File: config.mk
export PLATFORM = ihp-sg13g2
export DESIGN_NAME = axi_wr_fifo_reader_flat
export DESIGN_NICKNAME = d
export VERILOG_FILES = /design/src/rtl/axi_slave_package.sv /design/src/rtl/axi_wr_fifo_reader_if.sv /design/src/rtl/axi_wr_fifo_reader.sv /design/src/flat_wrapper.sv
export SDC_FILE = /design/constraint.sdc
export NUM_CORES = 1
export LEC_CHECK = 0
export BUFFER_PORTS_ARGS = -buffer_cell sg13g2_buf_1
export CAP_MARGIN = 20
export CORE_MARGIN = 20
export CORE_UTILIZATION = 30
export DETAILED_ROUTE_END_ITERATION = 10
export GPL_ROUTABILITY_DRIVEN = 1
export HOLD_SLACK_MARGIN = 0.05
export PLACE_DENSITY_LB_ADDON = 0.05
export SLEW_MARGIN = 20
export SYNTH_ARGS = -nofsm -noshare
export SYNTH_HDL_FRONTEND = slang
export SYNTH_SLANG_ARGS = --single-unit
File: constraint.sdc
create_clock -name clk -period 1.1 [get_ports clk]
set_input_delay 0.055 -clock clk [delete_from_list [all_inputs] [get_ports clk]]
set_output_delay 0.055 -clock clk [all_outputs]
set_load 0.01 [all_outputs]
File: src/rtl/axi_slave_package.sv
// Shared types and constants for the AXI write FIFO reader.
// Contents:
//   state_t     - reader FSM states
//   TRUE/FALSE  - single-bit logic constants
package axi_slave_package;

  typedef enum logic [2:0] {
    IDLE,
    AW_RD,
    HDR,
    W_RD,
    BEAT
  } state_t;

  localparam logic TRUE  = 1'b1;
  localparam logic FALSE = 1'b0;

endpackage

File: src/rtl/axi_wr_fifo_reader_if.sv
// Bundle of FIFO-side and downstream-side signals of the AXI write FIFO reader.
// Ports (slave = reader side):
//   aw_fifo_empty/aw_fifo_rd_en/aw_fifo_rd_data  AW FIFO read port, entry {id, addr, len}
//   w_fifo_empty/w_fifo_rd_en/w_fifo_rd_data     W FIFO read port, entry {data, strb, last}
//   req_valid/req_ready/req_id/req_addr/req_len  downstream header handshake
//   beat_valid/beat_ready/beat_data/beat_strb/beat_last  downstream data handshake
interface axi_wr_fifo_reader_if #(
  parameter int ADDR_W = 64,
  parameter int LEN_W  = 8,
  parameter int ID_W   = 4,
  parameter int DATA_W = 128
);
  localparam int STRB_W = DATA_W / 8;

  logic                           aw_fifo_empty;
  logic                           aw_fifo_rd_en;
  logic [ID_W+ADDR_W+LEN_W-1:0]   aw_fifo_rd_data;

  logic                           w_fifo_empty;
  logic                           w_fifo_rd_en;
  logic [DATA_W+STRB_W:0]         w_fifo_rd_data;

  logic                           req_valid;
  logic                           req_ready;
  logic [ID_W-1:0]                req_id;
  logic [ADDR_W-1:0]              req_addr;
  logic [LEN_W-1:0]               req_len;

  logic                           beat_valid;
  logic                           beat_ready;
  logic [DATA_W-1:0]              beat_data;
  logic [STRB_W-1:0]              beat_strb;
  logic                           beat_last;

  modport slave (
    input  aw_fifo_empty, aw_fifo_rd_data, w_fifo_empty, w_fifo_rd_data,
    input  req_ready, beat_ready,
    output aw_fifo_rd_en, w_fifo_rd_en,
    output req_valid, req_id, req_addr, req_len,
    output beat_valid, beat_data, beat_strb, beat_last
  );

  modport master (
    output aw_fifo_empty, aw_fifo_rd_data, w_fifo_empty, w_fifo_rd_data,
    output req_ready, beat_ready,
    input  aw_fifo_rd_en, w_fifo_rd_en,
    input  req_valid, req_id, req_addr, req_len,
    input  beat_valid, beat_data, beat_strb, beat_last
  );

endinterface

File: src/rtl/axi_wr_fifo_reader.sv
// Drains an AW FIFO and a W FIFO and replays each write burst downstream as
// one header followed by len+1 data beats. The beat counter loaded from AWLEN
// decides beat_last; the W FIFO last bit is only checked (err_len).
// Ports:
//   clk      single clock, posedge
//   arst     asynchronous active-low reset
//   bus      FIFO read ports and downstream handshakes (slave modport)
//   err_len  one-cycle pulse when an accepted beat's FIFO last bit disagrees with the counter
//   busy     high whenever the FSM is not IDLE
module axi_wr_fifo_reader
  import axi_slave_package::*;
#(
  parameter int ADDR_W = 64,
  parameter int LEN_W  = 8,
  parameter int ID_W   = 4,
  parameter int DATA_W = 128
) (
  input  logic                 clk,
  input  logic                 arst,
  axi_wr_fifo_reader_if.slave  bus,
  output logic                 err_len,
  output logic                 busy
);

  localparam int STRB_W = DATA_W / 8;
  localparam int AW_W   = ID_W + ADDR_W + LEN_W;

  state_t             state;
  state_t             next_state;
  logic               aw_pop;
  logic               w_pop;
  logic               w_pend;
  logic               cnt_zero;

  logic [ID_W-1:0]    id_q;
  logic [ADDR_W-1:0]  addr_q;
  logic [LEN_W-1:0]   len_q;
  logic [LEN_W-1:0]   cnt_q;
  logic [DATA_W-1:0]  data_q;
  logic [STRB_W-1:0]  strb_q;
  logic               last_q;

  assign cnt_zero = (cnt_q == '0);

  // State register.
  always_ff @(posedge clk or negedge arst) begin
    if (!arst) begin
      state <= IDLE;
    end else begin
      state <= next_state;
    end
  end

  // Next state and FIFO pops. W_RD is split by w_pend: the first cycle pops,
  // the second cycle sees the popped entry and moves on, so a pop is never
  // outstanding while another is issued.
  always_comb begin
    next_state = state;
    aw_pop     = FALSE;
    w_pop      = FALSE;
    case (state)
      IDLE: begin
        if (!bus.aw_fifo_empty) begin
          aw_pop     = TRUE;
          next_state = AW_RD;
        end
      end
      AW_RD: next_state = HDR;
      HDR: begin
        if (bus.req_ready) next_state = W_RD;
      end
      W_RD: begin
        if (w_pend) begin
          next_state = BEAT;
        end else if (!bus.w_fifo_empty) begin
          w_pop = TRUE;
        end
      end
      BEAT: begin
        if (bus.beat_ready) next_state = cnt_zero ? IDLE : W_RD;
      end
      default: next_state = IDLE;
    endcase
  end

  // Header/beat capture and beat counter. Everything clears on reset so all
  // downstream payload outputs read zero while arst is low.
  always_ff @(posedge clk or negedge arst) begin
    if (!arst) begin
      id_q   <= '0;
      addr_q <= '0;
      len_q  <= '0;
      cnt_q  <= '0;
      data_q <= '0;
      strb_q <= '0;
      last_q <= FALSE;
      w_pend <= FALSE;
    end else begin
      if (state == AW_RD) begin
        id_q   <= bus.aw_fifo_rd_data[AW_W-1 -: ID_W];
        addr_q <= bus.aw_fifo_rd_data[ADDR_W+LEN_W-1 -: ADDR_W];
        len_q  <= bus.aw_fifo_rd_data[LEN_W-1:0];
        cnt_q  <= bus.aw_fifo_rd_data[LEN_W-1:0];
      end
      if (w_pop) begin
        w_pend <= TRUE;
      end
      if (state == W_RD && w_pend) begin
        data_q <= bus.w_fifo_rd_data[DATA_W+STRB_W -: DATA_W];
        strb_q <= bus.w_fifo_rd_data[STRB_W:1];
        last_q <= bus.w_fifo_rd_data[0];
        w_pend <= FALSE;
      end
      if (state == BEAT && bus.beat_ready && !cnt_zero) begin
        cnt_q <= cnt_q - LEN_W'(1);
      end
    end
  end

  // The AW pop is combinational on the empty flag; gating it with arst keeps
  // it low during reset even though the reset state is IDLE.
  assign bus.aw_fifo_rd_en = aw_pop & arst;
  assign bus.w_fifo_rd_en  = w_pop;

  assign bus.req_valid  = (state == HDR);
  assign bus.req_id     = id_q;
  assign bus.req_addr   = addr_q;
  assign bus.req_len    = len_q;

  assign bus.beat_valid = (state == BEAT);
  assign bus.beat_data  = data_q;
  assign bus.beat_strb  = strb_q;
  assign bus.beat_last  = (state == BEAT) && cnt_zero;

  assign err_len = (state == BEAT) && bus.beat_ready && (last_q != cnt_zero);
  assign busy    = (state != IDLE);

endmodule

File: src/flat_wrapper.sv
// flat-port wrapper written by rule: the top's interface ports become plain ports
module axi_wr_fifo_reader_flat import axi_slave_package::*;
#(
  parameter int ADDR_W = 64,
  parameter int LEN_W  = 8,
  parameter int ID_W   = 4,
  parameter int DATA_W = 128
)
  (clk, arst, err_len, busy, bus_aw_fifo_empty, bus_aw_fifo_rd_data, bus_w_fifo_empty, bus_w_fifo_rd_data, bus_req_ready, bus_beat_ready, bus_aw_fifo_rd_en, bus_w_fifo_rd_en, bus_req_valid, bus_req_id, bus_req_addr, bus_req_len, bus_beat_valid, bus_beat_data, bus_beat_strb, bus_beat_last);
  axi_wr_fifo_reader_if #(.ADDR_W(ADDR_W), .LEN_W(LEN_W), .ID_W(ID_W), .DATA_W(DATA_W)) bus_i ();
  input  logic clk;
  input  logic arst;
  output logic err_len;
  output logic busy;
  input wire logic [$bits(bus_i.aw_fifo_empty)-1:0] bus_aw_fifo_empty;
  input wire logic [$bits(bus_i.aw_fifo_rd_data)-1:0] bus_aw_fifo_rd_data;
  input wire logic [$bits(bus_i.w_fifo_empty)-1:0] bus_w_fifo_empty;
  input wire logic [$bits(bus_i.w_fifo_rd_data)-1:0] bus_w_fifo_rd_data;
  input wire logic [$bits(bus_i.req_ready)-1:0] bus_req_ready;
  input wire logic [$bits(bus_i.beat_ready)-1:0] bus_beat_ready;
  output wire logic [$bits(bus_i.aw_fifo_rd_en)-1:0] bus_aw_fifo_rd_en;
  output wire logic [$bits(bus_i.w_fifo_rd_en)-1:0] bus_w_fifo_rd_en;
  output wire logic [$bits(bus_i.req_valid)-1:0] bus_req_valid;
  output wire logic [$bits(bus_i.req_id)-1:0] bus_req_id;
  output wire logic [$bits(bus_i.req_addr)-1:0] bus_req_addr;
  output wire logic [$bits(bus_i.req_len)-1:0] bus_req_len;
  output wire logic [$bits(bus_i.beat_valid)-1:0] bus_beat_valid;
  output wire logic [$bits(bus_i.beat_data)-1:0] bus_beat_data;
  output wire logic [$bits(bus_i.beat_strb)-1:0] bus_beat_strb;
  output wire logic [$bits(bus_i.beat_last)-1:0] bus_beat_last;
  assign bus_i.aw_fifo_empty = bus_aw_fifo_empty;
  assign bus_i.aw_fifo_rd_data = bus_aw_fifo_rd_data;
  assign bus_i.w_fifo_empty = bus_w_fifo_empty;
  assign bus_i.w_fifo_rd_data = bus_w_fifo_rd_data;
  assign bus_i.req_ready = bus_req_ready;
  assign bus_i.beat_ready = bus_beat_ready;
  assign bus_aw_fifo_rd_en = bus_i.aw_fifo_rd_en;
  assign bus_w_fifo_rd_en = bus_i.w_fifo_rd_en;
  assign bus_req_valid = bus_i.req_valid;
  assign bus_req_id = bus_i.req_id;
  assign bus_req_addr = bus_i.req_addr;
  assign bus_req_len = bus_i.req_len;
  assign bus_beat_valid = bus_i.beat_valid;
  assign bus_beat_data = bus_i.beat_data;
  assign bus_beat_strb = bus_i.beat_strb;
  assign bus_beat_last = bus_i.beat_last;
  axi_wr_fifo_reader #(.ADDR_W(ADDR_W), .LEN_W(LEN_W), .ID_W(ID_W), .DATA_W(DATA_W)) u_core (.clk(clk), .arst(arst), .bus(bus_i), .err_len(err_len), .busy(busy));
endmodule
==> results of run 1 <==
-- kinds of logic (layout without fill, tap and decap cells) --
family | after synthesis | in the layout | synth area share
flip-flops | 233 | 233 | 0.6754
multiplexers | 219 | 219 | 0.2351
XOR/XNOR | 1 | 1 | 0.0008589
buffers and inverters | 45 | 858 | 0.04295
AO/OA/AOI/OAI | 22 | 22 | 0.01481
AND/OR/NAND/NOR | 53 | 53 | 0.03081
-- metrics by stage --
step                      hold slack (ns)  cell area [um2]  setup slack [ns]  utilization  setup TNS [ns]
after global routing              0.04725            26640           -0.1963       0.4794          -16.21
after global placement             0.2439            20960          0.005529       0.3772               0
after floorplan                    0.1368            16900           0.07822            -               0
final                             0.07082            26640          -0.06413       0.4794         -0.6004
after CTS                         0.05423            26590          -0.09625       0.4784         -0.6626
after detailed placement           0.2274            20980          0.001986       0.3775               0
-- cells in the final DEF (no fill, tap or decap), types with 6 or more instances in the layout --
cell type / instances
buf_1: 499
dfrbpq_1: 228
dlygate4sd3_1: 223
mux2_1: 219
buf_8: 39
buf_16: 34
buf_4: 30
buf_2: 23
inv_1: 10
nand3_1: 7
nand2_1: 6
o21ai_1: 6
-- worst paths after layout --
check,from,endpoint,slack (ns)
min in group asynchronous,arst,u_core.bus.beat_data[26],0.13
max in group asynchronous,arst,u_core.bus.beat_data[8],0.38
setup reg to reg,u_core.state[1],u_core.bus.beat_data[113],-0.02
hold / removal,bus_req_ready,u_core.state[0],0.07
hold reg to reg,u_core.bus.req_len[7],u_core.bus.req_len[7],0.31
setup / recovery,u_core.cnt_q[0],bus_beat_last,-0.06
-- power breakdown --
group	internal (uW)	switching, uW
clock	4950	2570
combinational	5550	4280
sequential	17400	1430
-- sequential cells by signal, summed over array words and instances (netlist names) --
register	count
u_core.last_q	1
u_core.w_pend	1
u_core.bus.req_id	4
u_core.bus.req_addr	64
u_core.bus.beat_data	128
u_core.cnt_q	8
u_core.bus.req_len	8
u_core.state	3
u_core.bus.beat_strb	16
-- timing repair --
| action | CTS | global route |
|---|---|---|
| gates resized for setup | 30 | 10 |
| hold endpoints to repair | 231 | 0 |
| setup buffers | 17 | 2 |
| endpoints found under the setup margin | 19 | 181 |
| pin swaps | 6 | 2 |
| hold buffers | 223 | 0 |
-- synthesized netlist by cell type, drive strengths merged --
master | instances | area, um2
a21o | 4 | 50.80
a21oi | 2 | 18.14
a221oi | 5 | 72.58
a22oi | 5 | 54.24
and2 | 4 | 36.29
and4 | 1 | 16.33
buf | 36 | 676.8
dfrbpq | 233 | 11410
inv | 9 | 48.99
mux2 | 219 | 3974
nand2 | 8 | 61.69
nand2b | 3 | 27.22
nand3 | 7 | 63.50
nand3b | 3 | 38.10
nand4 | 3 | 32.66
nor2 | 6 | 47.17
nor2b | 1 | 9.072
nor3 | 7 | 63.50
nor4 | 6 | 76.20
o21ai | 6 | 54.43
or2 | 2 | 18.14
or3 | 1 | 14.52
or4 | 1 | 16.33
xor2 | 1 | 14.52
-- cell type report --
cell class	instances	area (um2)	area share
Timing Repair Buffer	806	8660	0.3251
Multi-Input combinational cell	295	4792	0.1799
Clock buffer	42	1709	0.06416
Inverter	9	48.99	0.001839
Clock inverter	1	5.443	0.0002043
Sequential cell	233	11420	0.4288
-- per-layer routing --
metal   part of all wire  wire [um]  track usage
Metal2              0.52      24720       0.1904
Metal3              0.47      22380       0.1324
Metal4            0.0099        473    0.0006732
Metal5                 0          0            0
-- worst max-delay path, cell delays in order, from the launching register on --
cell      delay [ns]
dfrbpq_2        0.19
nor4_2          0.17
nand2_2         0.09
buf_4           0.11
buf_1           0.08
nor2_1          0.07
buf_2           0.11
==> impl_results.md, run 1 <==
- Register area share after synthesis: 0.6754
- Slew Limit Fails: 0
- Final ANT Viol Nets: 0
- # fillers: 3061
- Die Span X: 277.3 um
- Final GP Congestion: 0.6026
- Root buf cell: buf_8
- Fmax: 0.8590 GHz
- Slew margin rel.: 0.8951
- Placed cell count: 1107
- Avg Cell Area, Syn: 29.49 um2
- Power per cell area: 1358 mW/mm2
- Die Ht: 277.3 um
- Final std cells w/o fill: 1386
- # rows: 62
- Final hold violations: 0
- Tmin final: 1.164 ns
- First-pass GRT wire length: 68430 um
- Count of clock tree sinks: 233
- Initial antenna violation count: 0
- First DRT Iteration DRCs: 227
- Clock transition at path regs: 0.03 ns
- Yosys cell types: 31
- Vias in the first global route: 8474
- Synth Instances: 573
- RSZ-0062 raised after global routing: true
- Final setup viols: 64
- Port Buffer Count: 453
- Die ar.: 0.07692 mm2
- N_diodes: 0
- Status: finished, violations left
- CTS Buf Count: 39
- Tap Count: 0
- CP endpoint kind: primary output
- Aggregate global routing overflow: 0
- Post-DP HPWL: 36500 um
- Pwr Total: 36160 uW
- Nets@finish: 1611
- Max-fanout violation count: 0
- Area growth from synthesis to layout: 57.63%
- GRT Total Usage: 0.07938
- Htree depth: 3
- Final wirelength: 47570 um
- WL/cell: 34.32 um
- Core ar.: 0.05557 mm2
- Clock buffer depth: 3
- Failing checks: setup timing
- IO Count: 454
- Worst Path Required: 1.04 ns
- Share of cells above drive strength 1: 0.1025
- Setup crit start kind: register
- Min-delay worst type: input pin to register
- Hold Path Cell Cnt: 5
- Ys Warns: 1
- Initial Utilization: 0.3041
- DR pass1 iterations: 4
- Syn Nets: 800
- Vias per cell: 5.298
- P_leak: 2.063 uW
- Drc violations: 0
- Flop and latch count out of synthesis: 233
- Worst slew pin tran: 0.2630 ns
- Critical path class: register to primary output
- Clock Skews: 0.01069 ns
- Final worst path period share: 1.058
- R2R depth: 6
- Via count: 7343
- CTS tree: built
- Worst skew pair latency: 0.29 ns
- Maximum vdd drop: 15.34 mV
- Max Cap Viol: 0
- Post-synth design cell area: 0.01690 mm2
- Largest net degree at the start of global routing: 9
- Critical path arrival: 1.11 ns
- Worst Path Max Fanout: 8
- Worst Slack Setup Final: -0.06413 ns
No activity file was read; power rests on OpenSTA's default activity.
==> run 2: changes to the inputs <==
- CELL_PAD_IN_SITES_DETAIL_PLACEMENT: not set -> 1
- CELL_PAD_IN_SITES_GLOBAL_PLACEMENT: not set -> 2
==> run 2 against run 1 <==
Against the previous run:
- the run still ends with setup timing unresolved
- maximum frequency decreased by 1.1%
- non-clock buffer count increased by 19
- register-to-register slack improved by 0.05 ns
- core utilization increased by 1.6 points
- first-iteration DRC count increased by 15%
==> impl_results.md, run 2 (synthesis gave the netlist of run 1 again) <==
- Status: finished, violations left (unchanged)
- Failing checks: setup timing (unchanged)
- Area of the multi-input gates: 0.004824 mm2 (was 0.004792 mm2)
- Worst r2r src: u_core.state[1] (unchanged)
- Final wirelength: 50820 um (was 47570 um)
- Clock buffer depth: 3 (unchanged)
- P_leak: 1.919 uW (was 2.063 uW)
- CTS Buf Count: 39 (unchanged)
- Max Cap Viol: 0 (unchanged)
- Count of clock tree sinks: 233 (unchanged)
- Largest net degree at the start of global routing: 9 (unchanged)
- Final worst path period share: 1.070 (was 1.058)
- WL/cell: 36.17 um (was 34.32 um)
- Metal4 Wirelength: 259 um (was 473 um)
- Nets@finish: 1630 (was 1611)
- Die ar.: 0.07692 mm2 (unchanged)
- Crit path cell chain: nor4_2, nand2_2, buf_8, xor2_1, nor2_1, buf_2 (was nor4_2, nand2_2, buf_4, buf_1, nor2_1, buf_2)
- Final ANT Viol Nets: 0 (unchanged)
- FF-to-FF End: u_core.bus.beat_data[55] (was u_core.bus.beat_data[113])
- Wire length on Metal2: 27180 um (was 24720 um)
- Share of cells above drive strength 1: 0.1125 (was 0.1025)
- Clock transition at path regs: 0.03 ns (about the same)
- Initial Utilization: 0.3041 (unchanged)
- GRT Total Usage: 0.08366 (was 0.07938)
- Maximum vdd drop: 11.97 mV (was 15.34 mV)
- DR pass1 iterations: 4 (unchanged)
- Worst skew pair latency: 0.29 ns (about the same)
- RSZ-0062 raised after global routing: true (unchanged)
- Root buf cell: buf_8 (unchanged)
- R2R depth: 7 (was 6)
- Worst Slack Setup Final: -0.07736 ns (was -0.06413 ns)
- CP endpoint kind: primary output (unchanged)
- Most common cell after layout, fill and taps aside: buf_1 (unchanged)
- Pwr Total: 36960 uW (was 36160 uW)
- Fmax: 0.8494 GHz (was 0.8590 GHz)
- Worst slew pin tran: 0.2362 ns (was 0.2630 ns)
- Core ar.: 0.05557 mm2 (unchanged)
- Worst Path Max Fanout: 2 (was 8)
- Area growth from synthesis to layout: 62.74% (was 57.63%)
- Setup slack, reg-to-reg: 0.03 ns (was -0.02 ns)
- N_diodes: 0 (unchanged)
- Die Span X: 277.3 um (unchanged)
- Most frequent cells in the layout: 509 x buf_1, 226 x dfrbpq_1, 224 x dlygate4sd3_1, 219 x mux2_1, 57 x buf_16 (was 499 x buf_1, 228 x dfrbpq_1, 223 x dlygate4sd3_1, 219 x mux2_1, 39 x buf_8)
- Worst Path Required: 1.04 ns (about the same)
- Max-fanout violation count: 0 (unchanged)
- Min-delay worst type: input pin to asynchronous set/reset pin (was input pin to register)
- Drc violations: 0 (unchanged)
- Final Hold Slack: 0.08486 ns (was 0.07082 ns)
- First-pass GRT wire length: 71690 um (was 68430 um)
- Die Ht: 277.3 um (unchanged)
- Power per cell area: 1344 mW/mm2 (was 1358 mW/mm2)
- Htree depth: 3 (unchanged)
- Crit path largest cell delay: 0.19 ns (about the same)
- Slew margin rel.: 0.9058 (was 0.8951)
- IO Count: 454 (unchanged)
- Initial antenna violation count: 0 (unchanged)
- # rows: 62 (unchanged)
- Vias per cell: 5.360 (was 5.298)
- Aggregate global routing overflow: 0 (unchanged)
- Setup TNS: -0.1480 ns (was -0.6004 ns)
- Critical path class: register to primary output (unchanged)
- CTS tree: built (unchanged)
- Via count: 7531 (was 7343)
- Setup crit start kind: register (unchanged)
- WL Metal3: 23380 um (was 22380 um)
- Area taken by flip-flops and latches: 0.01143 mm2 (was 0.01142 mm2)
- Final std cells w/o fill: 1405 (was 1386)
- Clock Skews: 0.006821 ns (was 0.01069 ns)
- Post-DP HPWL: 38630 um (was 36500 um)
- Crit-path slowest cell: dfrbpq_2 (unchanged)
- Tmin final: 1.177 ns (was 1.164 ns)
- Port Buffer Count: 453 (unchanged)
- Final hold violations: 0 (unchanged)
- Post-DP Area: 0.02089 mm2 (was 0.02098 mm2)
- Placed cell count: 1109 (was 1107)
- Critical path arrival: 1.12 ns (was 1.11 ns)
- # fillers: 3373 (was 3061)
- Cell area after layout: 0.02750 mm2 (was 0.02664 mm2)
- Final setup viols: 3 (was 64)
- Tap Count: 0 (unchanged)
- Vias in the first global route: 8686 (was 8474)
- Final GP Congestion: 0.6015 (was 0.6026)
- Slew Limit Fails: 0 (unchanged)
- Max reg flops: 128 (unchanged)
- First DRT Iteration DRCs: 262 (was 227)
==> run 2: metal layers <==
| metal | up-vias | GRT usage | share of wire |
|---|---|---|---|
| Metal1 | 3902 | - | - |
| Metal2 | 3602 | 0.2034 | 0.53 |
| Metal3 | 27 | 0.1379 | 0.46 |
| Metal4 | 0 | 0 | 0.0051 |
| Metal5 | - | 0 | 0 |
==> run 2: how the worst max path moves through the flow <==
stage	startpoint	to	slack, ns
2_1_floorplan	u_core.cnt_q[0]	u_core.cnt_q[2]	0.08
3_3_place_gp	u_core.state[1]	u_core.bus.beat_data[71]	-0.03
3_5_place_dp	u_core.state[1]	u_core.bus.beat_data[41]	-0.07
4_1_cts	u_core.cnt_q[3]	err_len	-0.13
5_1_grt	u_core.cnt_q[3]	err_len	-0.17
6_report	u_core.cnt_q[3]	err_len	-0.08
==> run 2: critical path, delay by kind of cell (launching register included) <==
family                    cells  cell delay (ns)
xor gates and xnor gates      1             0.09
and+or+nand+nor               3             0.36
DFF                           1             0.19
buffers and inverters         2             0.20
==> run 2: area by class of cell <==
type	instances	share of cell area
clock buffers	42	0.06215
clock inverters	1	0.0001979
inverters	9	0.001781
multi-input cells	295	0.1754
flip-flops and latches	233	0.4155
repair buffers	825	0.3450
==> run 2: what timing repair did <==
item / in CTS / in global routing
endpoints found under the setup margin: 121 / 166
pin swaps: 7 / 9
hold endpoints to repair: 231 / 0
hold buffers: 224 / 0
gates resized for setup: 29 / 81
setup buffers: 17 / 18
==> run 2: through the flow <==
step,util,setup slack [ns]
2_1_floorplan,-,0.07822
3_3_place_gp,0.3759,-0.03486
3_5_place_dp,0.3759,-0.06820
4_1_cts,0.4769,-0.1278
5_1_grt,0.4949,-0.1717
6_report,0.4949,-0.07736
==> run 2: power by group <==
group,total [uW],internal [uW],switching (uW)
registers,18700,17400,1370
clock network,7510,4950,2560
logic,10700,6120,4580
total,37000,28400,8520
==> run 3: changes to the inputs <==
- SETUP_SLACK_MARGIN: not set -> 0.5
==> run 3 against run 2 <==
Against the previous run:
- clock power grew 0.5%
- largest power group unchanged
- sequential power grew 6%
- non-clock buffer count grew 163
- the run ends with hold timing, setup timing unresolved
- worst hold slack lost 0.12 ns
- power grew 20%
==> impl_results.md, run 3 (synthesis gave the netlist of run 1 again) <==
- Worst skew pair latency: 0.29 ns (about the same)
- Final worst path period share: 1.077 (was 1.070)
- Flop pwr share: 0.444 (was 0.507)
- IO Count: 454 (unchanged)
- Via count: 8188 (was 7531)
- P_leak: 1.727 uW (was 1.919 uW)
- Critical path arrival: 1.33 ns (was 1.12 ns)
- NetSw: 10030 uW (was 8517 uW)
- Htree depth: 3 (unchanged)
- Status: finished, violations left (unchanged)
- Most common cell after layout, fill and taps aside: buf_1 (unchanged)
- Most frequent cells in the layout: 421 x buf_1, 223 x dlygate4sd3_1, 219 x mux2_1, 162 x buf_8, 129 x dfrbpq_2 (was 509 x buf_1, 226 x dfrbpq_1, 224 x dlygate4sd3_1, 219 x mux2_1, 57 x buf_16)
- Vias per cell: 5.222 (was 5.360)
- Metal4 Wirelength: 535 um (was 259 um)
- RSZ-0062 raised after global routing: true (unchanged)
- Count of clock tree sinks: 233 (unchanged)
- Clock buffer depth: 3 (unchanged)
- WL Metal3: 24480 um (was 23380 um)
- Die Ht: 277.3 um (unchanged)
- Clock Skews: 0.01195 ns (was 0.006821 ns)
- Final wirelength: 56960 um (was 50820 um)
- N_diodes: 0 (unchanged)
- Slew Limit Fails: 0 (unchanged)
- Drc violations: 0 (unchanged)
- First-pass GRT wire length: 75900 um (was 71690 um)
- Tap Count: 0 (unchanged)
- Worst Path Max Fanout: 5 (was 2)
- Wire length on Metal2: 31950 um (was 27180 um)
- Port Buffer Count: 453 (unchanged)
- Die Span X: 277.3 um (unchanged)
- Critical path class: register to register (was register to primary output)
- Setup slack, reg-to-reg: -0.08 ns (was 0.03 ns)
- CTS Buf Count: 39 (unchanged)
- Worst slew pin tran: 0.2415 ns (was 0.2362 ns)
- DR pass1 iterations: 4 (unchanged)
- CTS tree: built (unchanged)
- Slew margin rel.: 0.9037 (was 0.9058)
- Failing checks: hold timing, setup timing (was setup timing)
- Initial antenna violation count: 0 (unchanged)
- Max-fanout violation count: 0 (unchanged)
- Max Cap Viol: 0 (unchanged)
- Post-CTS Hold Fix Bufs: 223 (was 224)
- Setup crit start kind: register (unchanged)
- Core ar.: 0.05557 mm2 (unchanged)
- Maximum vdd drop: 14.32 mV (was 11.97 mV)
- Area growth from synthesis to layout: 91.68% (was 62.74%)
- Max reg flops: 128 (unchanged)
- Worst Slack Setup Final: -0.08445 ns (was -0.07736 ns)
- CP endpoint kind: register (was primary output)
- Final hold violations: 1 (was 0)
- Tmin final: 1.184 ns (was 1.177 ns)
- Nets@finish: 1793 (was 1630)
- Final ANT Viol Nets: 0 (unchanged)
- Fmax: 0.8443 GHz (was 0.8494 GHz)
- Clock transition at path regs: 0.03 ns (about the same)
- Power per cell area: 1374 mW/mm2 (was 1344 mW/mm2)
- Final Hold Slack: -0.03220 ns (was 0.08486 ns)
- Final setup viols: 7 (was 3)
- Root buf cell: buf_8 (unchanged)
- Share of cells above drive strength 1: 0.3457 (was 0.1125)
- Initial Utilization: 0.3041 (unchanged)
- # rows: 62 (unchanged)
- Pwr Total: 44520 uW (was 36960 uW)
- GRT Total Usage: 0.08900 (was 0.08366)
- Final GP Congestion: 0.6082 (was 0.6015)
- Combinational power share: 0.387 (was 0.289)
- Post-DP HPWL: 39240 um (was 38630 um)
- Vias in the first global route: 9079 (was 8686)
- First DRT Iteration DRCs: 298 (was 262)
- Pint: 34490 uW (was 28450 uW)
- Sw Ratio: 0.2253 (was 0.2304)
- Aggregate global routing overflow: 0 (unchanged)
- Clock power frac: 0.170 (was 0.203)
- Die ar.: 0.07692 mm2 (unchanged)
- WL/cell: 36.33 um (was 36.17 um)
- Min-delay worst type: input pin to register (was input pin to asynchronous set/reset pin)
- Worst Path Required: 1.25 ns (was 1.04 ns)
- Largest net degree at the start of global routing: 9 (unchanged)
-- run 3: cell count changes in the layout (fill, tap and decap cells not counted), sizes merged --
cell and delta:
dlygate4sd3 -1, buf +164
-- run 3: repair_timing --
item	CTS	global route
setup buffers	113	85
setup endpoints to repair	568	464
gates resized for setup	388	266
hold endpoints to repair	233	1
pin swaps	12	12
-- run 3: worst max-delay path, cell delays in order, from the launching register on --
cell and delay [ns]:
dfrbpq_2 0.21, buf_1 0.07, buf_1 0.07, buf_1 0.07, buf_1 0.07, buf_1 0.06
buf_1 0.07, buf_1 0.07, buf_1 0.07, buf_1 0.07, buf_1 0.07, a221oi_1 0.04
a221oi_1 0.10
-- run 3: path summary, 6_finish.rpt --
| path | cells after the start | startpoint | end |
|---|---|---|---|
| min in group asynchronous | 3 | arst | u_core.bus.req_addr[45] |
| worst min register to register | 1 | u_core.bus.req_addr[61] | u_core.bus.req_addr[61] |
| max in group asynchronous | 5 | arst | u_core.bus.beat_data[57] |
| worst max-delay path | 12 | u_core.cnt_q[2] | u_core.cnt_q[2] |
| worst max register to register | 12 | u_core.cnt_q[2] | u_core.cnt_q[2] |
| worst min-delay path | 3 | bus_w_fifo_empty | u_core.w_pend |
-- run 3: metal layers --
| metal | up-vias | part of all wire | GRT usage |
|---|---|---|---|
| Metal2 | 3889 | 0.56 | 0.2214 |
| Metal4 | 0 | 0.0094 | 0 |
| Metal5 | - | 0 | 0 |
| Metal1 | 4243 | - | - |
| Metal3 | 56 | 0.43 | 0.1428 |
-- run 3: area by class of cell --
cell class,count,area [um2]
repair buffers,988,14110
inverters,9,52.62
flip-flops and latches,233,11650
clock buffers,42,1709
clock inverters,1,5.443
fillers,3130,23180
multi-input cells,295,4863
-- run 3: stage by stage --
stage / cell area [um2] / std cells / util / setup WS, ns / setup TNS [ns]
floorplan: 17380 / 573 / - / 0.09520 / 0
global placement: 21000 / 1103 / 0.3779 / 0.05613 / 0
detailed placement: 21010 / 1104 / 0.3781 / -0.01773 / -0.2333
CTS: 30030 / 1483 / 0.5404 / -0.08357 / -0.1337
global route: 32390 / 1568 / 0.5829 / -0.1736 / -0.8818
finish: 32390 / 1568 / 0.5829 / -0.08445 / -0.3370
-- run 3: power groups by stage --
stage / Sequential (uW) / Combinational, uW / Clock (uW)
floorplan: 19400 / 4840 / 0
global placement: 18900 / 9300 / 0
detailed placement: 18900 / 9310 / 0
CTS: 19100 / 14000 / 7650
global route: 20100 / 18200 / 7980
finish: 19800 / 17200 / 7550
